Note: the PDK is modified. The flow below ran on IHP SG13G2 with a modified .lib file, in which the cells' delays, pin capacitances and power were randomly rescaled. The results are therefore not those of the original IHP SG13G2. The other PDK files (.lef, .gds, wire RC) are unchanged.

### config.mk
export PLATFORM = ihp-sg13g2
export DESIGN_NAME = div_mm_sequencer
export DESIGN_NICKNAME = d
export VERILOG_FILES = /design/src/rtl/div_mm_sequencer.sv
export SDC_FILE = /design/constraint.sdc
export NUM_CORES = 1
export LEC_CHECK = 0
export BUFFER_PORTS_ARGS = -buffer_cell sg13g2_buf_2
export CORE_ASPECT_RATIO = 1.1
export CORE_MARGIN = 22
export CORE_UTILIZATION = 30
export CTS_CLUSTER_SIZE = 5
export DETAILED_ROUTE_END_ITERATION = 7
export LIB_FILES = /design/modified/sg13g2_stdcell_typ_1p20V_25C.lib
export SLEW_MARGIN = 5
export SYNTH_ARGS = -nofsm -noshare
export SYNTH_HDL_FRONTEND = slang
export SYNTH_SLANG_ARGS = --single-unit
### constraint.sdc
create_clock -name clk -period 13.3 [get_ports clk]
set_input_delay 1.33 -clock clk [delete_from_list [all_inputs] [get_ports clk]]
set_output_delay 1.33 -clock clk [all_outputs]
set_load 0.03 [all_outputs]
### src/rtl/div_mm_sequencer.sv
// div_mm_sequencer
// Avalon-MM master that runs one full divide on the memory-mapped divider
// for each operand pair taken from a valid/ready stream. It returns the
// quotient and remainder on a valid/ready output stream.
// Sequence: clear done, write dividend, write divisor, start,
// wait for irq, read quotient, read remainder, present result.
// Optional feature macro: DIV_ZERO_BYPASS_EN. When it is defined, a zero
// divisor skips the bus entirely and returns an error result at once.
module div_mm_sequencer #(
    parameter int W       = 32,
    parameter int TMO_CYC = 255,
    parameter int TMO_W   = 8
) (
    input  logic         clk,
    input  logic         reset,
    input  logic         in_valid,
    output logic         in_ready,
    input  logic [W-1:0] in_dvnd,
    input  logic [W-1:0] in_dvsr,
    output logic         out_valid,
    input  logic         out_ready,
    output logic [W-1:0] out_quo,
    output logic [W-1:0] out_rmd,
    output logic         out_err,
    output logic [2:0]   m_address,
    output logic         m_chipselect,
    output logic         m_write,
    output logic [W-1:0] m_writedata,
    input  logic [W-1:0] m_readdata,
    input  logic         m_irq,
    output logic         busy
);

    typedef enum logic [3:0] {
        S_IDLE,
        S_CLR,
        S_WDVND,
        S_WDVSR,
        S_START,
        S_WAIT,
        S_RQUO,
        S_RRMD,
        S_OUT
    } state_t;

    // Last counter value allowed in WAIT before the operation is abandoned.
    localparam logic [TMO_W-1:0] TMO_LAST = TMO_W'(TMO_CYC - 1);

    state_t           state_reg;
    state_t           state_next;
    logic [W-1:0]     dvnd_reg;
    logic [W-1:0]     dvsr_reg;
    logic [W-1:0]     quo_reg;
    logic [W-1:0]     rmd_reg;
    logic             err_reg;
    logic [TMO_W-1:0] tmo_reg;
    logic             accept;
    logic             tmo_hit;

    assign accept  = in_valid && (state_reg == S_IDLE);
    // irq wins over a timeout that lands on the same cycle.
    assign tmo_hit = (state_reg == S_WAIT) && !m_irq && (tmo_reg == TMO_LAST);

    assign out_quo = quo_reg;
    assign out_rmd = rmd_reg;
    assign out_err = err_reg;

    // State register plus operand, result and timeout registers.
    always_ff @(posedge clk or posedge reset) begin
        if (reset) begin
            state_reg <= S_IDLE;
            dvnd_reg  <= '0;
            dvsr_reg  <= '0;
            quo_reg   <= '0;
            rmd_reg   <= '0;
            err_reg   <= 1'b0;
            tmo_reg   <= '0;
        end else begin
            state_reg <= state_next;
            case (state_reg)
                S_IDLE: begin
                    if (accept) begin
                        dvnd_reg <= in_dvnd;
                        dvsr_reg <= in_dvsr;
                        err_reg  <= 1'b0;
`ifdef DIV_ZERO_BYPASS_EN
                        if (in_dvsr == '0) begin
                            quo_reg <= '1;
                            rmd_reg <= in_dvnd;
                            err_reg <= 1'b1;
                        end
`endif
                    end
                end
                S_START: tmo_reg <= '0;
                S_WAIT: begin
                    tmo_reg <= tmo_reg + TMO_W'(1);
                    if (tmo_hit) begin
                        quo_reg <= '0;
                        rmd_reg <= '0;
                        err_reg <= 1'b1;
                    end
                end
                S_RQUO: quo_reg <= m_readdata;
                S_RRMD: rmd_reg <= m_readdata;
                default: ;
            endcase
        end
    end

    // Next-state decode and bus/stream outputs, all decoded from the current state.
    always_comb begin
        state_next   = state_reg;
        in_ready     = 1'b0;
        out_valid    = 1'b0;
        m_chipselect = 1'b0;
        m_write      = 1'b0;
        m_address    = 3'd0;
        m_writedata  = '0;
        busy         = (state_reg != S_IDLE);
        case (state_reg)
            S_IDLE: begin
                in_ready = 1'b1;
                if (in_valid) begin
`ifdef DIV_ZERO_BYPASS_EN
                    state_next = (in_dvsr == '0) ? S_OUT : S_CLR;
`else
                    state_next = S_CLR;
`endif
                end
            end
            S_CLR: begin
                m_chipselect = 1'b1;
                m_write      = 1'b1;
                m_address    = 3'd6;
                state_next   = S_WDVND;
            end
            S_WDVND: begin
                m_chipselect = 1'b1;
                m_write      = 1'b1;
                m_address    = 3'd0;
                m_writedata  = dvnd_reg;
                state_next   = S_WDVSR;
            end
            S_WDVSR: begin
                m_chipselect = 1'b1;
                m_write      = 1'b1;
                m_address    = 3'd1;
                m_writedata  = dvsr_reg;
                state_next   = S_START;
            end
            S_START: begin
                m_chipselect = 1'b1;
                m_write      = 1'b1;
                m_address    = 3'd2;
                state_next   = S_WAIT;
            end
            S_WAIT: begin
                m_address = 3'd5;
                if (m_irq) begin
                    state_next = S_RQUO;
                end else if (tmo_hit) begin
                    state_next = S_OUT;
                end
            end
            S_RQUO: begin
                m_chipselect = 1'b1;
                m_address    = 3'd3;
                state_next   = S_RRMD;
            end
            S_RRMD: begin
                m_chipselect = 1'b1;
                m_address    = 3'd4;
                state_next   = S_OUT;
            end
            S_OUT: begin
                out_valid = 1'b1;
                if (out_ready) begin
                    state_next = S_IDLE;
                end
            end
            default: state_next = S_IDLE;
        endcase
    end

endmodule

### ihp-sg13g2_excerpts/config.mk
# Excerpt of ihp-sg13g2/config.mk
# A value set with ?= is a default, which the design's own settings replace.
export DONT_USE_CELLS += \
sg13g2_lgcp_1 \
sg13g2_sighold \
sg13g2_slgcp_1 \
sg13g2_dfrbp_2
export IO_PLACER_V ?= Metal2
export IO_PLACER_H ?= Metal3
export MIN_ROUTING_LAYER    ?= Metal2
export MAX_ROUTING_LAYER    ?= Metal5
### ihp-sg13g2_excerpts/tech.lef
# Excerpt of ihp-sg13g2/lef/sg13g2_tech.lef
LAYER Metal1
  TYPE ROUTING ;
  DIRECTION HORIZONTAL ;
  PITCH 0.42 ;
  WIDTH 0.16 ;
END Metal1
LAYER Metal2
  TYPE ROUTING ;
  DIRECTION VERTICAL ;
  PITCH 0.48 ;
  WIDTH 0.20 ;
END Metal2
LAYER Metal3
  TYPE ROUTING ;
  DIRECTION HORIZONTAL ;
  PITCH 0.42 ;
  WIDTH 0.20 ;
END Metal3
LAYER Metal4
  TYPE ROUTING ;
  DIRECTION VERTICAL ;
  PITCH 0.48 ;
  WIDTH 0.20 ;
END Metal4
LAYER Metal5
  TYPE ROUTING ;
  DIRECTION HORIZONTAL ;
  PITCH 0.42 ;
  WIDTH 0.20 ;
END Metal5
# Excerpt of ihp-sg13g2/lef/sg13g2_stdcell.lef
SITE CoreSite
  CLASS CORE ;
  SIZE 0.48 BY 3.78 ;
END CoreSite
### ihp-sg13g2_excerpts/setRC.tcl
# Excerpt of ihp-sg13g2/setRC.tcl
# kohm/um and pF/um, for estimates until the routed wires are extracted.
set_layer_rc -layer Metal2 -resistance 2.53519E-03 -capacitance 1.69121E-04
set_layer_rc -layer Metal3 -resistance 1.54329E-03 -capacitance 1.82832E-04
set_layer_rc -layer Metal4 -resistance 6.31424E-04 -capacitance 1.66454E-04
set_layer_rc -layer Metal5 -resistance 6.84051E-04 -capacitance 8.57431E-05
set_wire_rc -signal -resistance 2.07259E-03 -capacitance 1.73072E-04
set_wire_rc -clock -resistance 2.48603E-03 -capacitance 1.44812E-04
### ihp-sg13g2_excerpts/modified/cells.lib
/* Modified .lib (not the original IHP SG13G2 values) */
/* An excerpt, not the whole library; the values are the modified ones that the flow read. It holds,
   for a selection of cell families, the type with the most instances after synthesis of the first
   run. It also covers part of the worst setup path after layout of the first run. Some of that
   path's arcs have their delay table, with only the index points near the path's slews and loads.
   Where several tables fit an arc's edges, the slowest sets its delay; tables that set no delay on
   this path are left out. Further tables are examples, with their first few index points only.
   Other cells, attributes and tables are omitted. */
/* /design/modified/sg13g2_stdcell_typ_1p20V_25C.lib (modified) */
library (sg13g2_stdcell_typ_1p20V_25C) {
  delay_model : table_lookup;
  capacitive_load_unit (1,pf);
  leakage_power_unit : "1pW";
  time_unit : "1ns";
  voltage_unit : "1V";
  nom_voltage : 1.2;
  power_lut_template (POWER_7x7ds1) {
    variable_1 : input_transition_time;
    variable_2 : total_output_net_capacitance;
  }
  lu_table_template (TIMING_DELAY_7x7ds1) {
    variable_1 : input_net_transition;
    variable_2 : total_output_net_capacitance;
  }
  power_lut_template (passive_POWER_7x1ds1) {
    variable_1 : input_transition_time;
  }
  cell (sg13g2_a21oi_1) {
    area : 9.072;
    cell_leakage_power : 59.528;
    pin (Y) {
      direction : "output";
      function : "!((A1*A2)+B1)";
    }
    pin (A1) {
      direction : "input";
      capacitance : 0.00382768;
    }
    pin (A2) {
      direction : "input";
      capacitance : 0.00387285;
    }
    pin (B1) {
      direction : "input";
      capacitance : 0.00365543;
    }
  }
  cell (sg13g2_a22oi_1) {
    area : 10.8486;
    pin (Y) {
      direction : "output";
      function : "!((A1*A2)+(B1*B2))";
      timing () {
        related_pin : "A2";
        timing_sense : negative_unate;
        timing_type : combinational;
        when : "(A1 * B1)";
        cell_fall (TIMING_DELAY_7x7ds1) {
          index_1 ("0.3294, 0.6408, 1.263");
          index_2 ("0.001, 0.0234");
          values ( \
            "0.140018, 0.291416", \
            "0.18468, 0.384432", \
            "0.243898, 0.522768" \
          );
        }
      }
    }
    pin (A1) {
      direction : "input";
      capacitance : 0.00394158;
    }
    pin (A2) {
      direction : "input";
      capacitance : 0.00393153;
    }
    pin (B1) {
      direction : "input";
      capacitance : 0.00385809;
    }
    pin (B2) {
      direction : "input";
      capacitance : 0.00382955;
    }
  }
  cell (sg13g2_and2_1) {
    area : 9.072;
    cell_leakage_power : 110.088;
    pin (X) {
      direction : "output";
      function : "(A*B)";
      timing () {
        related_pin : "A";
        timing_sense : positive_unate;
        timing_type : combinational;
        cell_rise (TIMING_DELAY_7x7ds1) {
          index_1 ("0.0186, 0.0966");
          index_2 ("0.001, 0.0234, 0.039");
          values ( \
            "0.123313, 0.251253, 0.33254", \
            "0.183186, 0.312936, 0.394082" \
          );
        }
      }
    }
    pin (A) {
      direction : "input";
      capacitance : 0.00239001;
    }
    pin (B) {
      direction : "input";
      capacitance : 0.00238395;
    }
  }
  cell (sg13g2_buf_1) {
    area : 7.2576;
    pin (X) {
      direction : "output";
      function : "A";
      timing () {
        related_pin : "A";
        timing_sense : positive_unate;
        timing_type : combinational;
        cell_fall (TIMING_DELAY_7x7ds1) {
          index_1 ("0.0186, 0.0966, 0.174");
          index_2 ("0.0234, 0.039");
          values ( \
            "0.195283, 0.258421", \
            "0.257266, 0.320524", \
            "0.29587, 0.359325" \
          );
        }
      }
    }
    pin (A) {
      direction : "input";
      capacitance : 0.00264817;
    }
  }
  cell (sg13g2_buf_2) {
    area : 9.072;
    cell_leakage_power : 157.944;
    pin (X) {
      direction : "output";
      function : "A";
    }
    pin (A) {
      direction : "input";
      capacitance : 0.00306453;
    }
  }
  cell (sg13g2_dfrbpq_1) {
    area : 48.9888;
    cell_leakage_power : 285.889;
    pin (Q) {
      direction : "output";
      function : "IQ";
      timing () {
        related_pin : "CLK";
        timing_sense : non_unate;
        timing_type : rising_edge;
        cell_fall (TIMING_DELAY_7x7ds1) {
          index_1 ("0.0186, 0.0966");
          index_2 ("0.001, 0.0234, 0.039");
          values ( \
            "0.21137, 0.286492, 0.333911", \
            "0.262895, 0.338189, 0.385796" \
          );
        }
      }
    }
    pin (CLK) {
      direction : "input";
      capacitance : 0.0026035;
      internal_power () {
        rise_power (passive_POWER_7x1ds1) {
          index_1 ("0.0186, 0.0966");
          values ( \
            "0.0134771, 0.0130058" \
          );
        }
      }
    }
    pin (D) {
      direction : "input";
      capacitance : 0.00133444;
    }
    pin (RESET_B) {
      direction : "input";
      capacitance : 0.00478146;
    }
    ff (IQ,IQN) {
      clear : "RESET_B'";
      clocked_on : "CLK";
      next_state : "D";
    }
  }
  cell (sg13g2_inv_1) {
    area : 5.4432;
    cell_leakage_power : 43.4722;
    pin (Y) {
      direction : "output";
      function : "!(A)";
      timing () {
        related_pin : "A";
        timing_sense : negative_unate;
        timing_type : combinational;
        cell_rise (TIMING_DELAY_7x7ds1) {
          index_1 ("0.0966, 0.174");
          index_2 ("0.001, 0.0234");
          values ( \
            "0.0693101, 0.221639", \
            "0.0860592, 0.280192" \
          );
        }
      }
    }
    pin (A) {
      direction : "input";
      capacitance : 0.00378503;
    }
  }
  cell (sg13g2_mux2_1) {
    area : 18.144;
    cell_leakage_power : 155.194;
    pin (X) {
      direction : "output";
      function : "(!S*A0)+(S*A1)";
      timing () {
        related_pin : "A0";
        timing_sense : positive_unate;
        timing_type : combinational;
        cell_rise (TIMING_DELAY_7x7ds1) {
          index_1 ("0.0186, 0.0966, 0.174");
          index_2 ("0.001, 0.0234, 0.039");
          values ( \
            "0.108867, 0.206182, 0.267351", \
            "0.157805, 0.255578, 0.31688", \
            "0.191107, 0.290111, 0.35161" \
          );
        }
      }
      internal_power () {
        related_pin : "S";
        rise_power (POWER_7x7ds1) {
          index_1 ("0.0186, 0.0966");
          index_2 ("0.001, 0.0234");
          values ( \
            "0.00962138, 0.0100248", \
            "0.00952456, 0.00990753" \
          );
        }
      }
    }
    pin (A0) {
      direction : "input";
      capacitance : 0.0040318;
    }
    pin (A1) {
      direction : "input";
      capacitance : 0.00418268;
    }
    pin (S) {
      direction : "input";
      capacitance : 0.00732295;
    }
  }
  cell (sg13g2_nand2_1) {
    area : 7.2576;
    cell_leakage_power : 38.9979;
    pin (Y) {
      direction : "output";
      function : "!(A*B)";
      timing () {
        related_pin : "A";
        timing_sense : negative_unate;
        timing_type : combinational;
        cell_rise (TIMING_DELAY_7x7ds1) {
          index_1 ("0.0186, 0.0966, 0.174");
          index_2 ("0.001, 0.0234");
          values ( \
            "0.027716, 0.10597", \
            "0.0533208, 0.158006", \
            "0.0660987, 0.199236" \
          );
        }
      }
      internal_power () {
        related_pin : "B";
        rise_power (POWER_7x7ds1) {
          index_1 ("0.0186, 0.0966");
          index_2 ("0.001, 0.0234, 0.039");
          values ( \
            "0.00260868, 0.00280599, 0.00277299", \
            "0.00240467, 0.00262394, 0.00263089" \
          );
        }
      }
    }
    pin (A) {
      direction : "input";
      capacitance : 0.00277049;
    }
    pin (B) {
      direction : "input";
      capacitance : 0.002859;
    }
  }
  cell (sg13g2_nor2_1) {
    area : 7.2576;
    cell_leakage_power : 70.485;
    pin (Y) {
      direction : "output";
      function : "!(A+B)";
    }
    pin (A) {
      direction : "input";
      capacitance : 0.00288865;
    }
    pin (B) {
      direction : "input";
      capacitance : 0.00277311;
    }
  }
  cell (sg13g2_nor3_1) {
    area : 9.072;
    pin (Y) {
      direction : "output";
      function : "!(A+B+C)";
      timing () {
        related_pin : "B";
        timing_sense : negative_unate;
        timing_type : combinational;
        cell_rise (TIMING_DELAY_7x7ds1) {
          index_1 ("0.174, 0.3294");
          index_2 ("0.001, 0.0234, 0.039");
          values ( \
            "0.143901, 0.41617, 0.591803", \
            "0.170804, 0.480289, 0.660237" \
          );
        }
      }
    }
    pin (A) {
      direction : "input";
      capacitance : 0.00286043;
    }
    pin (B) {
      direction : "input";
      capacitance : 0.00287115;
    }
    pin (C) {
      direction : "input";
      capacitance : 0.00275382;
    }
  }
  cell (sg13g2_o21ai_1) {
    area : 9.072;
    cell_leakage_power : 97.5128;
    pin (Y) {
      direction : "output";
      function : "!((A1+A2)*B1)";
      timing () {
        related_pin : "A1";
        timing_sense : negative_unate;
        timing_type : combinational;
        cell_rise (TIMING_DELAY_7x7ds1) {
          index_1 ("0.0186, 0.0966, 0.174");
          index_2 ("0.001, 0.0234");
          values ( \
            "0.0935781, 0.313078", \
            "0.133488, 0.358445", \
            "0.159438, 0.397271" \
          );
        }
      }
    }
    pin (A1) {
      direction : "input";
      capacitance : 0.00340527;
    }
    pin (A2) {
      direction : "input";
      capacitance : 0.00337401;
    }
    pin (B1) {
      direction : "input";
      capacitance : 0.00324173;
    }
  }
  cell (sg13g2_or2_1) {
    area : 9.072;
    cell_leakage_power : 54.0006;
    pin (X) {
      direction : "output";
      function : "(A+B)";
      timing () {
        related_pin : "A";
        timing_sense : positive_unate;
        timing_type : combinational;
        cell_rise (TIMING_DELAY_7x7ds1) {
          index_1 ("0.0186, 0.0966");
          index_2 ("0.001, 0.0234");
          values ( \
            "0.0901867, 0.195746", \
            "0.149649, 0.256045" \
          );
        }
      }
    }
    pin (A) {
      direction : "input";
      capacitance : 0.00237;
    }
    pin (B) {
      direction : "input";
      capacitance : 0.00220524;
    }
  }
  cell (sg13g2_xnor2_1) {
    area : 14.5152;
    cell_leakage_power : 91.5405;
    pin (Y) {
      direction : "output";
      function : "!(A^B)";
      timing () {
        related_pin : "A";
        timing_sense : non_unate;
        timing_type : combinational;
        cell_rise (TIMING_DELAY_7x7ds1) {
          index_1 ("0.0186, 0.0966");
          index_2 ("0.001, 0.0234, 0.039");
          values ( \
            "0.0576599, 0.1976, 0.292928", \
            "0.0868541, 0.231698, 0.327412" \
          );
        }
      }
    }
    pin (A) {
      direction : "input";
      capacitance : 0.0059591;
    }
    pin (B) {
      direction : "input";
      capacitance : 0.00539361;
    }
  }
}
Results with the modified .lib:
# The excerpt's cells in the synthesized netlist of the first run
# cell n total_area_um2
set synth_cell_usage {}
lappend synth_cell_usage {dfrbpq_1 141 6907.4}
lappend synth_cell_usage {nand2_1 122 885.4}
lappend synth_cell_usage {mux2_1 66 1197.5}
lappend synth_cell_usage {a21oi_1 49 444.5}
lappend synth_cell_usage {inv_1 48 261.3}
lappend synth_cell_usage {o21ai_1 44 399.2}
lappend synth_cell_usage {a22oi_1 32 347.2}
lappend synth_cell_usage {buf_2 19 172.4}
lappend synth_cell_usage {nor2_1 11 79.8}
lappend synth_cell_usage {buf_1 10 72.6}
lappend synth_cell_usage {nor3_1 4 36.3}
lappend synth_cell_usage {xnor2_1 3 43.5}
lappend synth_cell_usage {and2_1 2 18.1}
lappend synth_cell_usage {or2_1 2 18.1}
lappend synth_cell_usage {{types not in the excerpt (15)} 51 796.5}
lappend synth_cell_usage {total 604 11679.9}

# Worst setup path after layout of the first run, arc by arc
# Extracted parasitics: loads include the wires, and delays are computed at the effective capacitance, not at the whole load.
dict set report layout_path_start {
  kind {register -> output}
  launch_clock_arrival_ns 0.7960
}
# cell pins edge_in_out wire_delay_in_ns input_transition_ns fanout output_load_pF arc_delay_ns
set layout_path_arcs {}
lappend layout_path_arcs {dfrbpq_1 {CLK -> Q} {rise -> fall} 0.0000 0.0487 6 0.0295 0.3246}
lappend layout_path_arcs {buf_1 {A -> X} {fall -> fall} 0.0006 0.1313 8 0.0370 0.3297}
lappend layout_path_arcs {nor3_1 {B -> Y} {fall -> rise} 0.0003 0.2180 5 0.0315 0.5255}
lappend layout_path_arcs {buf_1 {A -> X} {rise -> rise} 0.0006 0.5378 8 0.0420 0.5162}
lappend layout_path_arcs {buf_1 {A -> X} {rise -> rise} 0.0005 0.3222 8 0.0482 0.4882}
lappend layout_path_arcs {a22oi_1 {A2 -> Y} {rise -> fall} 0.0005 0.3650 1 0.0066 0.1841}
lappend layout_path_arcs {inv_1 {A -> Y} {fall -> rise} 0.0001 0.1195 1 0.0048 0.1019}
lappend layout_path_arcs {buf_2 {A -> X} {rise -> rise} 0.0000 0.0786 1 0.0336 0.2446}
dict set report layout_capture {
  arrival_time_ns 3.5139
  required_ns 11.9700
  path_slack_ns 8.4561
}

Results with the modified .lib:
==> results.cfg, run 1 <==
[detailed_routing]
final_antenna_net_count = 0
wirelength_um = 27400
num_vias = 5117
wl_metal4_um = 234
drc = 0
drt-metal2-wl_um = 13000
dr.pass1.iters = 4
vias_per_cell = 5.72
post_drt_wl_per_cell_um = 30.7
first_iter_violations = 220
wl_metal3_um = 14200

[cells_and_area]
finalNonFillerCells = 894
final-seq-area_um2 = 6910
drive_gt1_share_pct = 28.9
n_antenna_cell = 0
fill_cells = 2365
multi_input_area_um2 = 3880
area_growth_pct = 28.5
utilization_pct = 39.2
layout.nets = 984

[worst_setup_path]
critPathKind = reg2out
r2r_slack_ns = 9.64
worstPathArrival_ns = 3.51
slowest_delay_ns = 0.53
cp-startpoint = state_reg[3]
critPathRequiredTime_ns = 11.97
cp_num_cells = 7
endpoint_kind = output port
path_common_cell = buf_1
critPathLaunchType = register
critPathMaxFanout = 8
crit_family = buffers and inverters
crit_buf_inv = 5
crit_path_end = m_writedata[3]
crit_slowest_cell = nor3_1
worst_r2r_startpoint = state_reg[3]
ff2ff_path_depth = 8
r2r-end = dvnd_reg[26]
crit_chain = buf_1, nor3_1, buf_1, buf_1, a22oi_1, inv_1, buf_2

[cts]
ctsRootBufferMaster = buf_8
hold_buffers = 0
cts_buffer_depth = 3
cts_tree = built
htree_levels = 5
clk_latency_ns = 0.80
clk_pin_slew_ns = 0.05
cts_setup_buffers = 0
cts-buffers-inserted = 49
ctsResizeCount = 0
clkSinkCount = 141

[power_and_ir_drop]
p_seq_share_pct = 45.0
p_int_uw = 1890
p_sw_uw = 602
clkPwrFrac_pct = 29.0
cellLeakagePower_uw = 0.744
combinationalPowerShare_pct = 26.0
irDropWorstVdd_mv = 1.89
p_total_uw = 2490
powerDensity_nw_per_um2 = 166
swShare_pct = 24.1

[floorplanning]
tap_cells = 0
die_w_um = 232
io_pins = 206
dieArea_um2 = 58300
fp.dieH_um = 251
start_util_pct = 30.5
core_um2 = 38300
rows = 54

[flow_run]
drv_cap = 0

[synth]
synth-seq-cells = 141
syn_inst = 604
ys.flop_type = dfrbpq_1
netlist-cell-type-count = 29
yosysSeqAreaShare_pct = 59.1
synth_fp_nets = 705
syn_area_um2 = 11700
ys_warn_count = 1
postSynthAreaPerCell_um2 = 19.3

[place]
place.gp.congestion = 0.616
placed_cells = 832
pre_cts_ws_ns = 9.17
port-buffer-count = 205
dp_hpwl_um = 22000

[sta]
period_needed_ns = 4.84
clock-skew-final_ns = 0.00802
fin_crit_sh_pct = 36.4
maxSlewViolCount = 0
rsz0062_at_grt = false
setup_viol = 0
hold_viol = 0
worst_pin_slew_ns = 0.573
final.setup.tns_ns = 0
fin_ws_ns = 8.46
drv_fanout = 1
fmax_mhz = 206
slew_headroom_pct = 77.2

[run_status]
failed_checks = fanout limit
run_status = finished, violations left

[global_route]
grt_antenna_before_repair = 0
gr-total-overflow = 0
grt_use_total_pct = 6.26
grt_max_degree = 17
grt_pass1_wl_um = 40900
grt_pass1_vias = 5668

[hold_path]
holdCritPathClass = reg2reg
cells by family (layout without fill, tap and decap cells):
logic type,after synthesis,in the layout,synth area share (%)
AOI/OAI and AO/OA,136,136,11.4
xor gates and xnor gates,3,3,0.373
buffers and inverters,94,384,7.63
DFF,141,141,59.1
muxes,66,66,10.3
and+or+nand+nor,164,164,11.2
worst min path at each step:
stage	startpoint	depth (start not counted)	endpoint	slack, ns
4_1_cts	out_rmd[29]	2	out_rmd[29]	0.41
3_5_place_dp	out_rmd[29]	2	out_rmd[29]	0.39
5_1_grt	out_rmd[23]	2	out_rmd[23]	0.43
3_3_place_gp	out_rmd[23]	2	out_rmd[23]	0.39
6_report	out_rmd[29]	2	out_rmd[29]	0.41
2_1_floorplan	tmo_reg[7]	2	tmo_reg[7]	0.40
synth_stat cells (5+ instances only):
master	n	share of area, %
inv_1	48	2.2
a22oi_1	32	3.0
nor2_1	11	0.68
buf_4	9	1.1
buf_2	19	1.5
nand2b_1	6	0.47
dfrbpq_1	141	59
mux2_1	66	10
buf_1	10	0.62
o21ai_1	44	3.4
a21o_1	11	1.2
buf_8	5	1.0
nand2_1	122	7.6
a21oi_1	49	3.8
power groups by stage:
| stage | logic, uW | registers [uW] | clock network (uW) |
|---|---|---|---|
| 6_report | 649 | 1120 | 723 |
| 5_1_grt | 702 | 1140 | 754 |
| 4_1_cts | 657 | 1120 | 731 |
| 3_5_place_dp | 656 | 1130 | 0 |
| 3_3_place_gp | 649 | 1130 | 0 |
| 2_1_floorplan | 349 | 1200 | 0 |
worst min-delay path, cell delays in order, from the launching register on:
cell,delay [ns]
dfrbpq_1,0.25
nand2_1,0.05
a21oi_1,0.06
per-layer routing:
metal | up-vias | GRT usage [%] | share of wire [%]
Metal5 | - | 0 | 0
Metal4 | 0 | 0 | 0.85
Metal1 | 2716 | - | -
Metal2 | 2355 | 13.8 | 47
Metal3 | 46 | 11.4 | 52
through the flow:
stage / hold WS, ns / area (um2)
final: 0.409 / 15000
after global routing: 0.432 / 15000
after CTS: 0.411 / 15000
after detailed placement: 0.393 / 13400
after global placement: 0.389 / 13400
after floorplan: 0.396 / 11700
layout make-up:
| class | count | share of cell area [%] |
|---|---|---|
| sequential | 141 | 46.0 |
| multi-input combinational | 369 | 25.9 |
| timing repair buffer | 274 | 15.7 |
| clock buffer | 62 | 10.6 |
| inverter | 48 | 1.74 |
cells in the final DEF (no fill, tap or decap), drive strengths merged:
cell / Yosys / layout
nand3b: 2 / 2
or3: 1 / 1
o21ai: 44 / 44
nand3: 2 / 2
inv: 48 / 48
xnor2: 3 / 3
and4: 1 / 1
nand4: 2 / 2
a22oi: 32 / 32
nor3: 5 / 5
buf: 46 / 336
nor2: 11 / 11
nor4: 5 / 5
a21oi: 49 / 49
or2: 2 / 2
nand2b: 7 / 7
nand2: 122 / 122
nor2b: 2 / 2
a21o: 11 / 11
mux2: 66 / 66
and2: 2 / 2
dfrbpq: 141 / 141
Power figures use the tool's default switching activity.
==> run 2, diff against run 1 <==
==> constraint.sdc (replaced) <==
create_clock -name clk -period 4.11 [get_ports clk]
set_input_delay 0.411 -clock clk [delete_from_list [all_inputs] [get_ports clk]]
set_output_delay 0.411 -clock clk [all_outputs]
set_load 0.03 [all_outputs]
Results with the modified .lib:
==> results.cfg, run 2 (same netlist as run 1, synthesis figures left out) <==
[run_status]
run_status = finished, violations left
failed_checks = fanout limit

[sta]
worst_pin_slew_ns = 0.788
period_needed_ns = 3.76
final.setup.tns_ns = 0
setup_viol = 0
fin_crit_sh_pct = 91.5
drv_fanout = 1
fmax_mhz = 266
maxSlewViolCount = 0
slew_headroom_pct = 68.6
hold_viol = 0
clock-skew-final_ns = 0.0101
rsz0062_at_grt = false

[detailed_routing]
wirelength_um = 30300
vias_per_cell = 5.66
wl_metal3_um = 14500
post_drt_wl_per_cell_um = 30.3
dr.pass1.iters = 4
first_iter_violations = 271
wl_metal4_um = 406
drt-metal2-wl_um = 15400
final_antenna_net_count = 0
num_vias = 5673
drc = 0

[cts]
cts-buffers-inserted = 49
clkSinkCount = 141
htree_levels = 5
cts_setup_buffers = 0
cts_tree = built
clk_latency_ns = 0.80
cts_buffer_depth = 3
ctsRootBufferMaster = buf_8
clk_pin_slew_ns = 0.05

[place]
place_area_um2 = 13500
place.gp.congestion = 0.591
dp_hpwl_um = 22400
port-buffer-count = 205

[global_route]
gr-total-overflow = 0
grt_max_degree = 17
grt_antenna_before_repair = 0
grt_use_total_pct = 6.94
grt_pass1_vias = 6240
grt_pass1_wl_um = 45700

[worst_setup_path]
critPathKind = reg2out
critPathRequiredTime_ns = 3.70
critPathMaxFanout = 8
worstPathArrival_ns = 3.35
r2r_slack_ns = 1.25
critPathLaunchType = register
endpoint_kind = output port

[floorplanning]
core_um2 = 38300
die_w_um = 232
rows = 54
dieArea_um2 = 58300
tap_cells = 0
fp.dieH_um = 251
io_pins = 206
start_util_pct = 30.5

[power_and_ir_drop]
swShare_pct = 24.2
cellLeakagePower_uw = 0.733
p_total_uw = 8190
irDropWorstVdd_mv = 6.41
clkPwrFrac_pct = 28.5
p_seq_share_pct = 44.3
combinationalPowerShare_pct = 27.2
powerDensity_nw_per_um2 = 491
p_int_uw = 6200
p_sw_uw = 1990

[cells_and_area]
n_antenna_cell = 0
final_area_um2 = 16700
layout.nets = 1092
drive_gt1_share_pct = 26.2
layout_common_cells = 209 x buf_2, 141 x dfrbpq_1, 122 x nand2_1, 98 x dlygate4sd3_1, 88 x buf_1
layout_commonest_cell = buf_2
area_growth_pct = 42.9

[flow_run]
drv_cap = 0

[hold_path]
holdCritPathClass = in2reg
## run 2: cell types whose count changed in the layout (fill, tap and decap cells not counted)
cell	before	now
dlygate4sd3_1	0	98
buf_1	82	88
buf_2	205	209
inv_1	48	47
inv_2	0	1
## run 2: power groups by stage
stage	Sequential, uW	Clock, uW	Combinational, uW
final	3630	2330	2230
after global routing	3680	2430	2400
after CTS	3630	2360	2230
after detailed placement	3650	0	2150
after global placement	3660	0	2130
after floorplan	3870	0	1130
## run 2: layer usage
layer   up-vias  share of wire (%)  GRT usage, %
Metal4        0                1.3             0
Metal5        -                  0             0
Metal2     2667                 51          16.4
Metal3       81                 48          11.8
Metal1     2925                  -             -
## run 2: area by class of cell
| cell class | count | area (um2) |
|---|---|---|
| Sequential cell | 141 | 6910 |
| Inverter | 48 | 263 |
| Clock buffer | 62 | 1600 |
| Fill cell | 2224 | 21600 |
| Multi-Input combinational cell | 369 | 3880 |
| Timing Repair Buffer | 382 | 4040 |
## run 2: what timing repair did
action                                 in CTS  in global routing
hold buffers                               98                  0
endpoints found under the hold margin     130                  0
resized for setup                           0                  0
## run 2: stage by stage
stage | hold slack [ns] | setup slack (ns) | instances | utilization (%)
2_1_floorplan | 0.396 | 1.30 | 604 | -
3_3_place_gp | 0.388 | 1.32 | 842 | 35.2
3_5_place_dp | 0.396 | 1.22 | 842 | 35.2
4_1_cts | 0.0266 | 0.349 | 1002 | 43.6
5_1_grt | 0.0319 | 0.0590 | 1002 | 43.6
6_report | 0.0438 | 0.351 | 1002 | 43.6
## run 2: final timing paths
path / startpoint / end / cells after the start
min in group asynchronous: reset / out_rmd[5] / 2
hold reg to reg: out_rmd[28] / out_rmd[28] / 2
setup reg to reg: state_reg[3] / dvnd_reg[23] / 6
max in group asynchronous: reset / out_rmd[9] / 5
hold / removal: out_ready / state_reg[3] / 3
setup / recovery: state_reg[3] / m_writedata[23] / 6
## run 2: critical path, stage by stage (launching register included)
cell and delay [ns]:
dfrbpq_1 0.32, buf_1 0.30, nor3_1 0.68, buf_1 0.63, a22oi_1 0.20, inv_1 0.14, buf_2 0.28
==> run 3, diff against run 2 <==
--- a/config.mk
+++ b/config.mk
@@ -8,10 +8,11 @@
 export BUFFER_PORTS_ARGS = -buffer_cell sg13g2_buf_2
 export CORE_ASPECT_RATIO = 1.1
 export CORE_MARGIN = 22
-export CORE_UTILIZATION = 30
+export CORE_UTILIZATION = 47
 export CTS_CLUSTER_SIZE = 5
 export DETAILED_ROUTE_END_ITERATION = 7
 export LIB_FILES = /design/modified/sg13g2_stdcell_typ_1p20V_25C.lib
+export PLACE_DENSITY = 0.77
 export SLEW_MARGIN = 5
 export SYNTH_ARGS = -nofsm -noshare
 export SYNTH_HDL_FRONTEND = slang
Results with the modified .lib:
==> results.cfg, run 3 (same netlist as run 1, synthesis figures left out) <==
[run_status]
run_status = finished, violations left
failed_checks = fanout limit

[detailed_routing]
post_drt_wl_per_cell_um = 30.7
num_vias = 5879
wirelength_um = 30500
wl_metal3_um = 13500
first_iter_violations = 324
drt-metal2-wl_um = 15800
wl_metal4_um = 1230
final_antenna_net_count = 0
drc = 0
dr.pass1.iters = 4
vias_per_cell = 5.90

[worst_setup_path]
slowest_delay_ns = 0.77
endpoint_kind = output port
critPathMaxFanout = 8
r2r-end = out_quo[6]
critPathKind = reg2out
critPathLaunchType = register
worst_r2r_startpoint = state_reg[0]
crit_slowest_cell = nor3_1
crit_buf_inv = 4
critPathRequiredTime_ns = 3.70
worstPathArrival_ns = 3.33
crit_family = buffers and inverters
r2r_slack_ns = 1.22
ff2ff_path_depth = 8
crit_chain = buf_1, nor3_1, buf_4, a22oi_1, inv_1, buf_2

[cells_and_area]
fill_cells = 1041
layout_commonest_cell = buf_2
utilization_pct = 68.5
layout.nets = 1086
drive_gt1_share_pct = 26.7
final-seq-area_um2 = 6910
layout_common_cells = 208 x buf_2, 141 x dfrbpq_1, 122 x nand2_1, 97 x dlygate4sd3_1, 80 x buf_1
multi_input_area_um2 = 3880
finalNonFillerCells = 996
area_growth_pct = 42.8
n_antenna_cell = 0

[sta]
rsz0062_at_grt = false
setup_viol = 0
fin_crit_sh_pct = 91.0
hold_viol = 0
final.setup.tns_ns = 0
slew_headroom_pct = 64.6
maxSlewViolCount = 0
worst_pin_slew_ns = 0.887
drv_fanout = 1
fmax_mhz = 267
period_needed_ns = 3.74
clock-skew-final_ns = 0.0100
hold_slack_ns = 0.0161

[hold_path]
holdPathStages = 4
hold_path_end = state_reg[0]
holdCritPathClass = in2reg
hold_path_startpoint = m_irq

[floorplanning]
fp.dieH_um = 209
core_um2 = 24300
die_w_um = 194
dieArea_um2 = 40700
rows = 43
io_pins = 206
tap_cells = 0
start_util_pct = 48.0

[power_and_ir_drop]
swShare_pct = 24.6
p_sw_uw = 2020
p_seq_share_pct = 44.1
p_total_uw = 8240
irDropWorstVdd_mv = 7.18
combinationalPowerShare_pct = 27.6
powerDensity_nw_per_um2 = 494
cellLeakagePower_uw = 0.359
clkPwrFrac_pct = 28.3
p_int_uw = 6210

[cts]
cts_tree = built
cts_setup_buffers = 0
clk_latency_ns = 0.79
clkSinkCount = 141
cts-buffers-inserted = 49
ctsRootBufferMaster = buf_8
clk_pin_slew_ns = 0.05
cts_buffer_depth = 3
htree_levels = 5
ctsResizeCount = 0

[place]
dp_hpwl_um = 20500
placed_cells = 837
port-buffer-count = 205
place.gp.congestion = 0.600

[global_route]
grt_pass1_wl_um = 45700
grt_use_total_pct = 9.89
metal4_usage_pct = 0.333
globalRoutemetal3Util_pct = 15.3
grt_pass1_vias = 6030
grt_max_degree = 17
grt.busiest_layer = Metal2
grt_antenna_before_repair = 0
gr-total-overflow = 0
metal2_usage_pct = 24.9

[flow_run]
drv_cap = 0
## run 3: worst register-to-register path: cells and delay by family (launching register included)
kind / cells / stage delay (ns)
buffers and inverters: 4 / 1.46
flip-flops: 1 / 0.33
AND/OR/NAND/NOR: 3 / 0.76
AO/OA/AOI/OAI: 1 / 0.16
## run 3: timing repair
item                                    CTS  global route
endpoints found under the setup margin    0             0
hold buffers                             97             0
hold endpoints to repair                129             0
## run 3: layer usage
metal	vias to the layer above	part of all wire (%)
Metal1	2919	-
Metal2	2760	52
Metal3	200	44
Metal4	0	4.0
Metal5	-	0
## run 3: layout make-up
| type | instances | area share, % |
|---|---|---|
| clock buffers | 62 | 9.59 |
| multi-input cells | 369 | 23.3 |
| inverters | 48 | 1.58 |
| flip-flops and latches | 141 | 41.4 |
| repair buffers | 376 | 24.1 |
## run 3: worst max path at each step
stage	endpoint	start	cells after the start
after global routing	m_writedata[22]	state_reg[3]	6
after floorplan	dvnd_reg[0]	reset	1
final	m_writedata[22]	state_reg[3]	6
after CTS	m_writedata[19]	state_reg[3]	6
after global placement	m_writedata[15]	state_reg[3]	6
after detailed placement	m_writedata[19]	state_reg[3]	6
## run 3: through the flow
stage,instance area (um2),worst slack (ns)
finish,16700,0.368
global placement,13500,1.27
detailed placement,13500,1.23
CTS,16700,0.411
global route,16700,0.0837
floorplan,11700,1.30
## run 3: power groups by stage
stage | logic (uW) | clock network (uW) | registers, uW
after floorplan | 1130 | 0 | 3870
after global placement | 2110 | 0 | 3640
after detailed placement | 2140 | 0 | 3640
after CTS | 2230 | 2340 | 3620
after global routing | 2420 | 2420 | 3690
final | 2270 | 2330 | 3640
